`src/rtl/uart_multibyte_transmitter.sv`:
```
// Serialises one 2^MSG_LOG_WIDTH-byte message as back-to-back 8N1 frames,
// most-significant byte first, LSB first within each byte.
module uart_multibyte_transmitter #(
  parameter int CLK_CYCLES    = 33,
  parameter int MSG_LOG_WIDTH = 2
) (
  input  logic                                clk,
  input  logic                                reset_n,
  input  logic [8*(2**MSG_LOG_WIDTH)-1:0]     data,
  input  logic                                valid,
  output logic                                ready,
  output logic                                uart_tx,
  output logic                                busy
);

  localparam int NBYTES = 2**MSG_LOG_WIDTH;
  localparam int W      = 8*NBYTES;
  localparam int CW     = (CLK_CYCLES > 1) ? $clog2(CLK_CYCLES) : 1;
  localparam int BW     = (MSG_LOG_WIDTH > 0) ? MSG_LOG_WIDTH : 1;

  typedef enum logic [1:0] {IDLE, START, DATA, STOP} state_t;

  state_t          state_q;
  logic [W-1:0]    shreg_q;
  logic [CW-1:0]   cnt_q;
  logic [2:0]      bit_q;
  logic [BW-1:0]   byte_q;
  logic            tx_q;
  logic            ready_q;

  logic [7:0]      cur_byte;
  logic            cnt_wrap;
  logic            last_byte;

  // The byte on the wire is always the top byte; it is shifted out after each stop bit.
  assign cur_byte  = shreg_q[W-1 -: 8];
  assign cnt_wrap  = (cnt_q == CW'(CLK_CYCLES-1));
  assign last_byte = (byte_q == BW'(NBYTES-1));

  assign ready   = ready_q;
  assign busy    = ~ready_q;
  assign uart_tx = tx_q;

  always_ff @(posedge clk or negedge reset_n) begin
    if (!reset_n) begin
      state_q <= IDLE;
      shreg_q <= '0;
      cnt_q   <= '0;
      bit_q   <= '0;
      byte_q  <= '0;
      tx_q    <= 1'b1;
      ready_q <= 1'b1;
    end else begin
      if (state_q != IDLE) begin
        cnt_q <= cnt_wrap ? '0 : cnt_q + 1'b1;
      end
      case (state_q)
        IDLE: begin
          if (valid) begin
            shreg_q <= data;
            cnt_q   <= '0;
            bit_q   <= '0;
            byte_q  <= '0;
            tx_q    <= 1'b0;
            ready_q <= 1'b0;
            state_q <= START;
          end
        end
        START: begin
          if (cnt_wrap) begin
            tx_q    <= cur_byte[0];
            bit_q   <= '0;
            state_q <= DATA;
          end
        end
        DATA: begin
          if (cnt_wrap) begin
            if (bit_q == 3'd7) begin
              tx_q    <= 1'b1;
              bit_q   <= '0;
              state_q <= STOP;
            end else begin
              tx_q  <= cur_byte[bit_q + 3'd1];
              bit_q <= bit_q + 3'd1;
            end
          end
        end
        STOP: begin
          if (cnt_wrap) begin
            if (last_byte) begin
              byte_q  <= '0;
              ready_q <= 1'b1;
              state_q <= IDLE;
            end else begin
              byte_q  <= byte_q + 1'b1;
              shreg_q <= shreg_q << 8;
              tx_q    <= 1'b0;
              state_q <= START;
            end
          end
        end
        default: state_q <= IDLE;
      endcase
    end
  end

endmodule
```
`config.mk`:
```
export PLATFORM = ihp-sg13g2
export DESIGN_NAME = uart_multibyte_transmitter
export DESIGN_NICKNAME = d
export VERILOG_FILES = /design/src/rtl/uart_multibyte_transmitter.sv
export SDC_FILE = /design/constraint.sdc
export NUM_CORES = 1
export LEC_CHECK = 0
export ABC_CLOCK_PERIOD_IN_PS = 2600
export CORE_MARGIN = 20
export CORE_UTILIZATION = 40
export CTS_BUF_LIST = sg13g2_buf_16
export CTS_CLUSTER_SIZE = 5
export DETAILED_ROUTE_END_ITERATION = 10
export DONT_BUFFER_PORTS = 1
export PLACE_DENSITY = 0.63
export SKIP_LAST_GASP = 1
export SYNTH_ARGS = -nofsm -noshare
export SYNTH_HDL_FRONTEND = slang
export SYNTH_SLANG_ARGS = --single-unit
export TNS_END_PERCENT = 50
```
`constraint.sdc`:
```
create_clock -name clk -period 2.6 [get_ports clk]
set_input_delay 0.52 -clock clk [delete_from_list [all_inputs] [get_ports clk]]
set_output_delay 0.52 -clock clk [all_outputs]
set_load 0.05 [all_outputs]
```
==> out/results.txt, run 1 <==
The flow ran to the end, and the final reports show no timing, DRC or antenna violations. Placer's final routability congestion estimate: 0.518. Setup repair after global routing left no endpoint under its margin. The logs give 1.94 ns for the data arrival time of the worst path and 49 for the number of DRC markers after the initial detailed-route iteration. For the via count of the first global-routing pass, the log shows 1701.

The aggregate global-route resource usage is 4.48%. The max-cap check violation count was 0. The run gives 211 uW as the power spent charging and discharging nets.

The logs give 0.0107 mm^2 for the core footprint and 0 for the number of remaining DRC errors. The tools report the worst setup slack after placement as 0.693 ns. The worst path meets setup with 0.697 ns of slack. The initial core utilization came out at 41.6%. The remaining antenna violation count was 0; the average instance area after synthesis was 19.4 um^2. Buffers inserted during clock tree synthesis total 9.

Clock latency on the worst-skew pair, taken at its later pin, is 0.16 ns. The number of optimization iterations in the first detailed-route pass was 4. The initial antenna violation count was 0. Entering global routing, the biggest net connects 48 pins. Clock skew on the completed layout was measured at 0.00496 ns. Number of nets in the layout: 275. Setup violations remaining at the end of the flow were counted as 0. In the global route stage, Metal2 resource usage came out at 10.3%. The critical-path cell with the highest stage delay was dfrbpq_1.

The die covers 0.0212 mm^2. During I/O placement, the number of pins put on the boundary was 38. For the total number of yosys warnings, the log shows 1. The H-tree generated during clock tree synthesis spans 3 levels. The via total after detailed routing came out at 1554.

The clock period minus final worst setup slack is 1.90 ns, and the number of hold-slack violations in the final timing report is 0. Of the total power, the share spent switching nets is 12.6%. The tools report the category of the worst setup path capture point as a flip-flop.

The register bit count reported by yosys works out to 47. Along the worst path, the maximum fanout reaches 8. In this run the horizontal extent of the chip is 146 um. The first global-routing pass estimated 10600 um of wire. The die is 146 um tall. Adding up every negative setup slack in the final design gives 0 ns. The transition time of the tightest slew-check pin is 0.321 ns, and the total number of clock tree sinks is 47. Timing would allow up to 526 MHz. The number of gates resized after CTS was 0.

The top cell type by total area after synthesis is dfrbpq_1. Buffers inserted to repair hold after CTS numbered 0. For the count of antenna diodes in the layout, the log shows 0. The run gives 2.64 ns as the data required time of the worst path. After global routing, the most crowded layer is Metal2. The total power divided by cell area was 354 mW/mm^2; the internal power was 1460 uW. The logs give 0.407 uW for the static leakage and 0 for the setup fix buffers added after clock tree synthesis. Part of the power in registers: 56.8%. On the worst path, the slowest cell contributes a delay of 0.23 ns. On the final layout, the worst hold slack is 0.297 ns. The cell type with the highest occurrence count on the critical path is buf_1. Metal3 track utilization from global routing: 7.88%.

The cell at the root of the clock tree is buf_16. After detailed routing, the total wire length is 6610 um. Global routing consumed, on the Metal4 layer, 0% of the routing resources. Per report_power, the clock group accounts for 42.6% of the total. Counting along the longest clock path gives a buffer depth of 2.

The tools report the number of max-fanout violations in the final report as 0. The min-delay analysis places its worst path in the category reg -> reg. Walking the worst path, the cells encountered are buf_1 -> nand2_1 -> buf_1 -> or2_1 -> nor2b_2 -> buf_2 -> buf_1 -> mux2_1. The number of buffers and inverters on the critical path is 4. The wire-length estimate of the detail-placed layout is 4850 um.

During tapcell insertion the tool placed 0 well taps. The tools report the combinational cell fraction of total power as 0.6%. The number of rows in the core area came out at 27. The number of nets handed over by synthesis was 265.

TritonCTS built the clock tree. In the final layout, the share of cells above drive strength 1 is 7.95%. The kind of cell adding the most delay to the critical path was buffers and inverters.

Dividing the detail-routed via count by the number of cells gives 6.50. STA classifies the critical path startpoint as a flip-flop. The worst setup path is of the reg -> reg kind. The worst vdd rail ir drop is 3.20 mV.

The portion of the clock cycle consumed by the worst path in the final layout was 73.2%; the number of fillers in the final layout was 611. Counting every instance in the synthesized netlist gives 230. In the post-synthesis netlist, the biggest area contributors are dfrbpq_1 (52%), mux2_1 (16%), o21ai_1 (6.5%). Summed over all layers, the global routing overflow is 0.

After clock tree synthesis, the clock-pin slew on the worst setup and hold paths is 0.02 ns. Input and output buffers added on the ports amount to 0. The number of different library cells used by synthesis comes to 29. The sequential-to-total area share from yosys stat is 51.6%, and the total count of max-transition violations in the final report is 0.

Compared with the post-synthesis result, the final layout area differs by 5.90%. The relative slew slack was 87.2%; the fraction of synthesized cell area taken by the top area cell type was 51.6%. The average detailed-routed wire length per instance came out at 27.7 um. The mapped netlist covers 0.00446 mm^2.
[power groups by stage]
| stage | clock network [uW] | registers, uW | logic [uW] |
|---|---|---|---|
| finish | 711 | 949 | 10.8 |
| global route | 746 | 948 | 12.2 |
| CTS | 724 | 949 | 10.8 |
| detailed placement | 0 | 956 | 10.8 |
| global placement | 0 | 956 | 10.8 |
| floorplan | 0 | 956 | 9.70 |
[synthesized netlist by cell type (all sizes together)]
| library cell | n |
|---|---|
| nand3 | 3 |
| a21o | 6 |
| inv | 15 |
| nand2b | 5 |
| mux2 | 43 |
| a21oi | 6 |
| nand2 | 25 |
| nor2b | 1 |
| xnor2 | 2 |
| a221oi | 2 |
| and2 | 1 |
| buf | 12 |
| or4 | 1 |
| a22oi | 2 |
| dfrbpq | 47 |
| o21ai | 32 |
| nand3b | 2 |
| or3 | 2 |
| nor3 | 8 |
| xor2 | 1 |
| nor2 | 10 |
| or2 | 4 |
[metal layers]
metal,vias up,wire length (um)
Metal3,16,3110
Metal2,689,3420
Metal1,849,-
Metal5,-,0
Metal4,0,79
[worst reg2reg max path: stages, from the launching register on]
cell	delay [ns]
dfrbpq_1	0.23
buf_1	0.17
nand2_1	0.20
buf_1	0.21
or2_1	0.14
nor2b_2	0.23
buf_2	0.18
buf_1	0.22
mux2_1	0.21
[kinds of logic after synthesis]
family,count (synthesis),share of synthesized area (%)
AO/OA/AOI/OAI,48,10.6
XOR/XNOR,3,0.976
buffers and inverters,27,7.04
AND/OR/NAND/NOR,62,12.2
multiplexers,43,17.6
flip-flops,47,51.6
[final timing paths]
path                                   startpoint  depth (start not counted)  slack, ns                 endpoint
hold reg to reg                cnt_q[3]$_DFF_PN0_                          2       0.30       cnt_q[3]$_DFF_PN0_
min in group asynchronous                 reset_n                          0       0.46   shreg_q[3]$_DFFE_PN0P_
hold / removal                 cnt_q[3]$_DFF_PN0_                          2       0.30       cnt_q[3]$_DFF_PN0_
max in group asynchronous                 reset_n                          0       2.11       cnt_q[4]$_DFF_PN0_
setup reg to reg           state_q[1]$_DFFE_PN0P_                          8       0.70  shreg_q[19]$_DFFE_PN0P_
setup / recovery           state_q[1]$_DFFE_PN0P_                          8       0.70  shreg_q[19]$_DFFE_PN0P_
[state kept, by name, summed over array words and instances, names as in the netlist]
signal	cells
byte_q	2
uart_tx	1
bit_q	3
ready	1
cnt_q	6
shreg_q	32
state_q	2
[stage by stage]
| stage | total power, uW | cell area, um^2 | cells | util (%) |
|---|---|---|---|---|
| final | 1670 | 4720 | 239 | 44.0 |
| after global routing | 1710 | 4720 | 239 | 44.0 |
| after CTS | 1680 | 4720 | 239 | 44.0 |
| after detailed placement | 966 | 4310 | 229 | 40.2 |
| after global placement | 966 | 4310 | 229 | 40.2 |
| after floorplan | 966 | 4460 | 230 | - |
[final cells by class]
class / count / area [um^2] / share of cell area, %
flip-flops and latches: 47 / 2300 / 48.8
multi-input cells: 156 / 1840 / 39.0
clock inverters: 1 / 5.44 / 0.115
repair buffers: 11 / 81.6 / 1.73
inverters: 15 / 81.6 / 1.73
clock buffers: 9 / 408 / 8.64
[cell usage in the layout (no fill, tap or decap), types with 5 or more instances in the layout]
master,n
dfrbpq_1,47
mux2_1,40
o21ai_1,32
nand2_1,25
inv_1,16
buf_1,10
buf_16,9
nor2_1,7
nor3_1,7
a21o_1,6
a21oi_1,6
nand2b_1,5
Power figures use the tool's default switching activity.
==> inputs of run 2 (changes only) <==
- ABC_CLOCK_PERIOD_IN_PS: 2600 -> 1550
- PLACE_DENSITY: 0.63 -> 0.65
- clock period: 2.6 -> 1.55 ns (I/O delays scaled with it)
==> run 2 against run 1 <==
Clock power up 67%; sequential cell count unchanged; critical path type unchanged; via count is essentially flat.
==> out/results.txt, run 2 (same netlist as run 1, synthesis figures left out) <==
The chip width came out at 146 um (unchanged). The part of the power in registers is 56.8% (about the same), and the maximum number of pins on one net before global-route repair is 48 (unchanged). The setup fix buffers added after clock tree synthesis came out at 0 (unchanged).

The run gives 4960 um (was 4850 um) as the HPWL reported at the end of detailed placement. Placer's final routability congestion estimate: 0.525 (was 0.518). Number of clock buffers inserted by TritonCTS: 9 (unchanged).

The number of DRC markers after the initial detailed-route iteration came out at 56 (was 49). The clock period minus final worst setup slack is 1.37 ns (was 1.90 ns). The number of rows in the core area was 27 (unchanged); the quantity of hold-fixing buffers added after cts was 0 (unchanged).

The clock slew seen by the registers of the worst setup and hold paths is 0.02 ns (about the same). The kind of start point of the critical path is a flip-flop (unchanged). For the portion of total power attributed to the clock network, the log shows 42.6% (about the same).

The internal power was 2450 uW (was 1460 uW). The number of remaining DRC errors is 0 (unchanged). The count of final setup violators was 0 (unchanged); the layout overhead on the synthesized area was 6.67% (was 5.90%). The power spent charging and discharging nets is 356 uW (was 211 uW), and the number of optimization iterations in the first detailed-route pass is 4 (unchanged).

The tools report the via count of the first global-routing pass as 1713 (was 1701). The accumulated negative setup slack is 0 ns (unchanged). The share of final-layout standard cells stronger than drive strength 1 is 7.38% (was 7.95%). The worst setup slack after placement is 0.185 ns (was 0.693 ns). For the final global-route overflow total, the log shows 0 (unchanged).

The tools report the number of tap cells added at floorplan as 0 (unchanged). Type of the tightest min-delay check: in -> async (was reg -> reg). For the combinational cell fraction of total power, the log shows 0.6% (about the same).

Number of nets in the layout: 280 (was 275). The run gives 47 (unchanged) as the total number of clock tree sinks. The tools report the category of the worst setup path capture point as a flip-flop (unchanged). The die outline area was 0.0212 mm^2 (unchanged); the total power divided by cell area was 590 mW/mm^2 (was 354 mW/mm^2).

The count of antenna diodes in the layout came out at 0 (unchanged). For the number of I/O pins, the log shows 38 (unchanged). The final cell count without fillers was 244 (was 239); the number of flip-flops under the largest register name was 32 (unchanged). The total power consumption of the routed design was 2800 uW (was 1670 uW).

The switching part of the total power works out to 12.7% (was 12.6%). The maximum clock rate was 727 MHz (was 526 MHz); the via total after detailed routing was 1555 (was 1554). The total count of max-transition violations in the final report is 0 (unchanged), and the buffer depth of the longest clock path is 2 (unchanged). The tools report the relative slew slack as 89.6% (was 87.2%). The average detailed-routed wire length per instance was 27.6 um (was 27.7 um). For the core footprint, the log shows 0.0107 mm^2 (unchanged). The run gives 0 (unchanged) as the number of hold-slack violations in the final timing report. The initial core utilization came out at 41.6% (unchanged). The max-cap check violation count came out at 0 (unchanged). The portion of the clock cycle consumed by the worst path in the final layout works out to 88.7% (was 73.2%).

The worst vdd rail ir drop is 2.76 mV (was 3.20 mV), and the global-route wire length before repair is 10600 um (about the same). Regs by FF count: shreg_q x32, cnt_q x6, bit_q x3 (unchanged). The static leakage was 0.399 uW (was 0.407 uW). Count of buffers from port buffering: 0 (unchanged). The data required time of the worst path came out at 1.59 ns (was 2.64 ns). The clock latency on the worst-skew pair came out at 0.16 ns (about the same).

The classification of the worst setup path is reg -> reg (unchanged). The tools report the initial antenna violation count as 0 (unchanged). The tools report the clock skew as 0.00119 ns (was 0.00496 ns). The cell area after placement is 0.00434 mm^2 (was 0.00431 mm^2), and the data arrival time of the worst path is 1.41 ns (was 1.94 ns). The register with the most flip-flops was shreg_q (unchanged).

The tools report the least setup slack across all paths after layout as 0.175 ns (was 0.697 ns). The transition time of the tightest slew-check pin was 0.261 ns (was 0.321 ns). The cell at the root of the clock tree is buf_16 (unchanged).

The die span in y is 146 um (unchanged). For the number of levels in the clock H-tree, the log shows 3 (unchanged). Setup repair after global routing left no endpoint under its margin. The logs give 234 (was 229) for the placed cell count and 0.00476 mm^2 (was 0.00472 mm^2) for the area of all placed cells without fillers. Aggregate global-route resource usage: 4.53% (was 4.48%). Most frequent cells in the layout: dfrbpq_1 (47), mux2_1 (40), o21ai_1 (32) (unchanged). Remaining antenna violation count: 0 (unchanged). TritonCTS built the clock tree.

The via density per instance was 6.37 (was 6.50); the number of max-fanout violations in the final report was 0 (unchanged). The sum of routed wire length over all layers is 6740 um (was 6610 um). The flow ran to the end, and the final reports show no timing, DRC or antenna violations. The leading cell type in the layout, fill and taps excluded was dfrbpq_1 (unchanged). The maximum fanout count along the critical path was 8 (unchanged); the post-cts gate resize count was 0 (unchanged).
run 2: cell count changes in the layout (fill, tap and decap cells not counted):
cell,before,now
buf_1,10,16
buf_2,1,0
run 2: area by class of cell:
| type | instances | area [um^2] |
|---|---|---|
| Fill cell | 649 | 5970 |
| Sequential cell | 47 | 2300 |
| Multi-Input combinational cell | 156 | 1840 |
| Clock buffer | 9 | 408 |
| Timing Repair Buffer | 16 | 116 |
| Inverter | 15 | 81.6 |
| Clock inverter | 1 | 5.44 |
run 2: worst paths after layout:
check	startpoint	endpoint	slack, ns	cells after the start
min in group clk	data[2]	shreg_q[2]$_DFFE_PN0P_	0.25	2
max in group asynchronous	reset_n	cnt_q[4]$_DFF_PN0_	1.27	0
worst min register to register	shreg_q[2]$_DFFE_PN0P_	shreg_q[2]$_DFFE_PN0P_	0.30	2
worst min-delay path	reset_n	shreg_q[3]$_DFFE_PN0P_	0.25	0
worst max register to register	cnt_q[0]$_DFF_PN0_	shreg_q[5]$_DFFE_PN0P_	0.18	7
worst max-delay path	cnt_q[0]$_DFF_PN0_	shreg_q[5]$_DFFE_PN0P_	0.18	7
run 2: stage by stage:
| stage | util [%] | hold slack [ns] |
|---|---|---|
| finish | 44.3 | 0.247 |
| global route | 44.3 | 0.234 |
| CTS | 44.3 | 0.233 |
| detailed placement | 40.5 | 0.294 |
| global placement | 40.5 | 0.289 |
| floorplan | - | 0.270 |
run 2: power by group through the flow:
| stage | logic (uW) | registers, uW | clock network (uW) |
|---|---|---|---|
| floorplan | 16.2 | 1600 | 0 |
| global placement | 17.4 | 1600 | 0 |
| detailed placement | 17.7 | 1600 | 0 |
| CTS | 17.7 | 1590 | 1220 |
| global route | 20.4 | 1590 | 1260 |
| finish | 17.7 | 1590 | 1190 |
run 2: worst max-delay path, stage by stage (launching register included):
cell      delay, ns
dfrbpq_1       0.22
or4_1          0.30
nor3_2         0.14
nor2_2         0.07
nor2b_2        0.10
buf_1          0.22
buf_1          0.15
o21ai_1        0.07
run 2: routing by layer:
metal / GRT usage (%) / vias to the layer above / wire, um
Metal1: - / 857 / -
Metal2: 10.6 / 690 / 3610
Metal3: 7.81 / 8 / 3100
Metal4: 0 / 0 / 34
Metal5: 0 / - / 0
==> inputs of run 3 (changes only) <==
- ABC_AREA: unset -> 1
==> run 3 against run 2 <==
Maximum frequency up 6.7%; register-to-register slack better by 0.09 ns; cell count increased by 21%; critical path type unchanged; area after synthesis down 1.7%.
==> out/results.txt, run 3 <==
The run finished with clean final reports. The share of final-layout standard cells stronger than drive strength 1 works out to 4.73% (was 7.38%). The maximum clock rate was 776 MHz (was 727 MHz); the accumulated negative setup slack was 0 ns (unchanged). The logs give 0.16 ns (about the same) for the clock latency on the worst-skew pair and 315 (was 265) for the net count after synthesis. The tools report the max-cap check violation count as 0 (unchanged). The count of buffers from port buffering was 0 (unchanged).

The logs give 9 (unchanged) for the number of clock buffers inserted by TritonCTS and 0.00162 ns (was 0.00119 ns) for the clock skew. The worst flop-to-flop path startpoint is state_q[0]$_DFFE_PN0P_ (was cnt_q[0]$_DFF_PN0_). Netlist area before placement: 0.00438 mm^2 (was 0.00446 mm^2).

The die span in y is 145 um (was 146 um), and the minimum hold slack is 0.255 ns (was 0.247 ns). The maximum fanout count along the critical path came out at 8 (unchanged). The final cell utilization of the core was 47.1% (was 44.3%). Total number of yosys warnings: 1 (unchanged). The dominant synthesized flop cell was dfrbpq_1 (unchanged). The run gives 0.500 (was 0.525) as the placer's final routability congestion estimate. The classification of the worst setup path was reg -> reg (unchanged). The number of library cell types mapped by synthesis is 20 (was 29), and the total Metal3 wirelength after detailed routing is 3290 um (was 3100 um).

The placed cell count is 286 (was 234), and the via density per instance is 5.90 (was 6.37). For the number of I/O pins, the log shows 38 (unchanged). For the Metal4 routed wirelength, the log shows 187 um (was 34 um).

The number of hold-slack violations in the final timing report is 0 (unchanged). The register with the most flip-flops was shreg_q (unchanged). The logs give 0 (unchanged) for the final global-route overflow total and 280 (was 230) for the post-synthesis cell count. Via total after detailed routing: 1746 (was 1555). Clock period minus final worst setup slack: 1.29 ns (was 1.37 ns). Most frequent cells after synthesis: nand2_1 (98), dfrbpq_1 (47), nand3_1 (34) (was dfrbpq_1 (47), mux2_1 (40), o21ai_1 (32)).

For the via count of the first global-routing pass, the log shows 1873 (was 1713). The layout overhead on the synthesized area was 9.98% (was 6.67%). The tools report the sequential-to-total area share from yosys stat as 52.5% (was 51.6%). The tools report the initial core utilization as 42.8% (was 41.6%). The core footprint was 0.0102 mm^2 (was 0.0107 mm^2); the post-cts gate resize count was 0 (unchanged). The length in cells of the worst reg-to-reg path works out to 9 (was 7). The number of DRC markers after the initial detailed-route iteration is 92 (was 56). Number of rows in the core area: 26 (was 27). Count of final setup violators: 0 (unchanged).

The number of flip-flops under the largest register name was 32 (unchanged); the number of remaining DRC errors was 0 (unchanged). The count of antenna diodes in the layout is 0 (unchanged), and the worst vdd rail ir drop is 14.2 mV (was 2.76 mV). The chip width was 145 um (was 146 um).

The cell with the most instances after synthesis is nand2_1 (was dfrbpq_1). The hold-critical path depth is 2, and the setup fix buffers added after clock tree synthesis is 0 (unchanged). Transition time of the tightest slew-check pin: 0.264 ns (was 0.261 ns). Die outline area: 0.0209 mm^2 (was 0.0212 mm^2). The fraction of synthesized cell area taken by the top area cell type was 52.5% (was 51.6%); the total power divided by cell area was 1030 mW/mm^2 (was 590 mW/mm^2). The aggregate global-route resource usage is 4.83% (was 4.53%). The average detailed-routed wire length per instance is 23.9 um (was 27.6 um).

The global-route wire length before repair is 11400 um (was 10600 um), and the quantity of hold-fixing buffers added after cts is 0 (unchanged). The cell at the root of the clock tree is buf_16 (unchanged). Worst reg2reg path endpoint: shreg_q[21]$_DFFE_PN0P_ (was shreg_q[5]$_DFFE_PN0P_).

Type of the tightest min-delay check: in -> reg (was in -> async). The relative slew slack came out at 89.5% (was 89.6%). The data required time of the worst path came out at 1.59 ns (about the same). End of the worst hold path: shreg_q[7]$_DFFE_PN0P_. Regs by FF count: shreg_q x32, cnt_q x6, bit_q x3 (unchanged). The sum of routed wire length over all layers is 7060 um (was 6740 um), and the initial antenna violation count is 0 (unchanged). The register bit count reported by yosys was 47 (unchanged). Category of the worst setup path capture point: a flip-flop (unchanged). The logs give 2 (unchanged) for the buffer depth of the longest clock path and 332 (was 280) for the number of nets in the layout. The total power consumption of the routed design is 4940 uW (was 2800 uW), and the remaining antenna violation count is 0 (unchanged).

The maximum number of pins on one net before global-route repair was 48 (unchanged). Top cell type by total area after synthesis: dfrbpq_1 (unchanged). The number of levels in the clock H-tree is 3 (unchanged), and the clock slew seen by the registers of the worst setup and hold paths is 0.02 ns (about the same). The tools report the total number of clock tree sinks as 47 (unchanged). The kind of start point of the critical path was a flip-flop (unchanged). The number of max-fanout violations in the final report is 0 (unchanged). The run gives 1.33 ns (was 1.41 ns) as the data arrival time of the worst path.

The logs give 0.368 uW (was 0.399 uW) for the static leakage and 4 (unchanged) for the number of optimization iterations in the first detailed-route pass. Setup repair after global routing left no endpoint under its margin. The number of tap cells added at floorplan was 0 (unchanged).

The leading cell type in the layout, fill and taps excluded is nand2_1 (was dfrbpq_1). The length of routed wiring on Metal2 was 3580 um (was 3610 um). The portion of the clock cycle consumed by the worst path in the final layout was 83.1% (was 88.7%). Ranking of synthesized cells by area: dfrbpq_1 (53%), nand2_1 (16%), mux2_1 (9.9%) (was dfrbpq_1 (52%), mux2_1 (16%), o21ai_1 (6.5%)). For the HPWL reported at the end of detailed placement, the log shows 5380 um (was 4960 um). Most frequent cells in the layout: nand2_1 (98), dfrbpq_1 (47), nand3_1 (34) (was dfrbpq_1 (47), mux2_1 (40), o21ai_1 (32)). The worst-case register-to-register setup slack is 0.26 ns (was 0.18 ns). The worst hold path begins at data[7]. The final cell count without fillers is 296 (was 244). The average instance area after synthesis was 15.7 um^2 (was 19.4 um^2); the total count of max-transition violations in the final report was 0 (unchanged). The highest routing layer actually used is Metal4 (unchanged). TritonCTS built the clock tree.
run 3: cell count changes in the layout (fill, tap and decap cells not counted), moves of 5 or more:
cell	previous run	this run
o21ai_1	32	10
mux2_1	40	24
nand3_1	3	34
nor3_1	7	2
nand2_1	25	98
nor2_1	7	16
run 3: report_power, final:
group | internal [uW] | switching (uW) | total (uW)
combinational | 527 | 592 | 1120
sequential | 2390 | 233 | 2630
clock | 844 | 351 | 1200
run 3: cell families after synthesis:
| kind of cell | Yosys count | synth area share, % |
|---|---|---|
| AOI/OAI and AO/OA | 21 | 4.51 |
| xor gates and xnor gates | 1 | 0.331 |
| DFF | 47 | 52.5 |
| buffers and inverters | 30 | 4.76 |
| muxes | 24 | 9.93 |
| and+or+nand+nor | 157 | 27.9 |
run 3: metrics by stage:
stage               setup slack, ns  instance area [um^2]
global placement              0.309                  4410
global route                  0.108                  4820
CTS                           0.262                  4820
finish                        0.262                  4820
floorplan                     0.467                  4380
detailed placement            0.279                  4410
run 3: worst max path at each step:
stage / startpoint / end / slack (ns) / depth (start not counted)
4_1_cts: state_q[0]$_DFFE_PN0P_ / shreg_q[22]$_DFFE_PN0P_ / 0.26 / 9
3_5_place_dp: state_q[0]$_DFFE_PN0P_ / shreg_q[22]$_DFFE_PN0P_ / 0.28 / 9
2_1_floorplan: valid / shreg_q[14]$_DFFE_PN0P_ / 0.47 / 8
6_report: state_q[0]$_DFFE_PN0P_ / shreg_q[21]$_DFFE_PN0P_ / 0.26 / 9
5_1_grt: state_q[0]$_DFFE_PN0P_ / shreg_q[21]$_DFFE_PN0P_ / 0.11 / 9
3_3_place_gp: state_q[0]$_DFFE_PN0P_ / shreg_q[15]$_DFFE_PN0P_ / 0.31 / 9
run 3: final cells by class:
type | count | area (um^2)
Clock buffer | 9 | 408
Inverter | 18 | 102
Sequential cell | 47 | 2300
Fill cell | 599 | 5420
Multi-Input combinational cell | 203 | 1870
Timing Repair Buffer | 18 | 131
Clock inverter | 1 | 5.44
run 3: worst max-delay path: stages (launching register included):
cell	delay [ns]
dfrbpq_1	0.23
nor2_2	0.13
inv_2	0.08
nor2_2	0.08
inv_2	0.05
o21ai_1	0.07
buf_1	0.19
buf_1	0.20
nand3_1	0.10
nand2_1	0.05
run 3: per-layer routing:
layer / vias to the layer above / global-route usage [%]
Metal5: - / 0
Metal2: 731 / 11.4
Metal3: 31 / 8.27
Metal1: 984 / -
Metal4: 0 / 0.0437
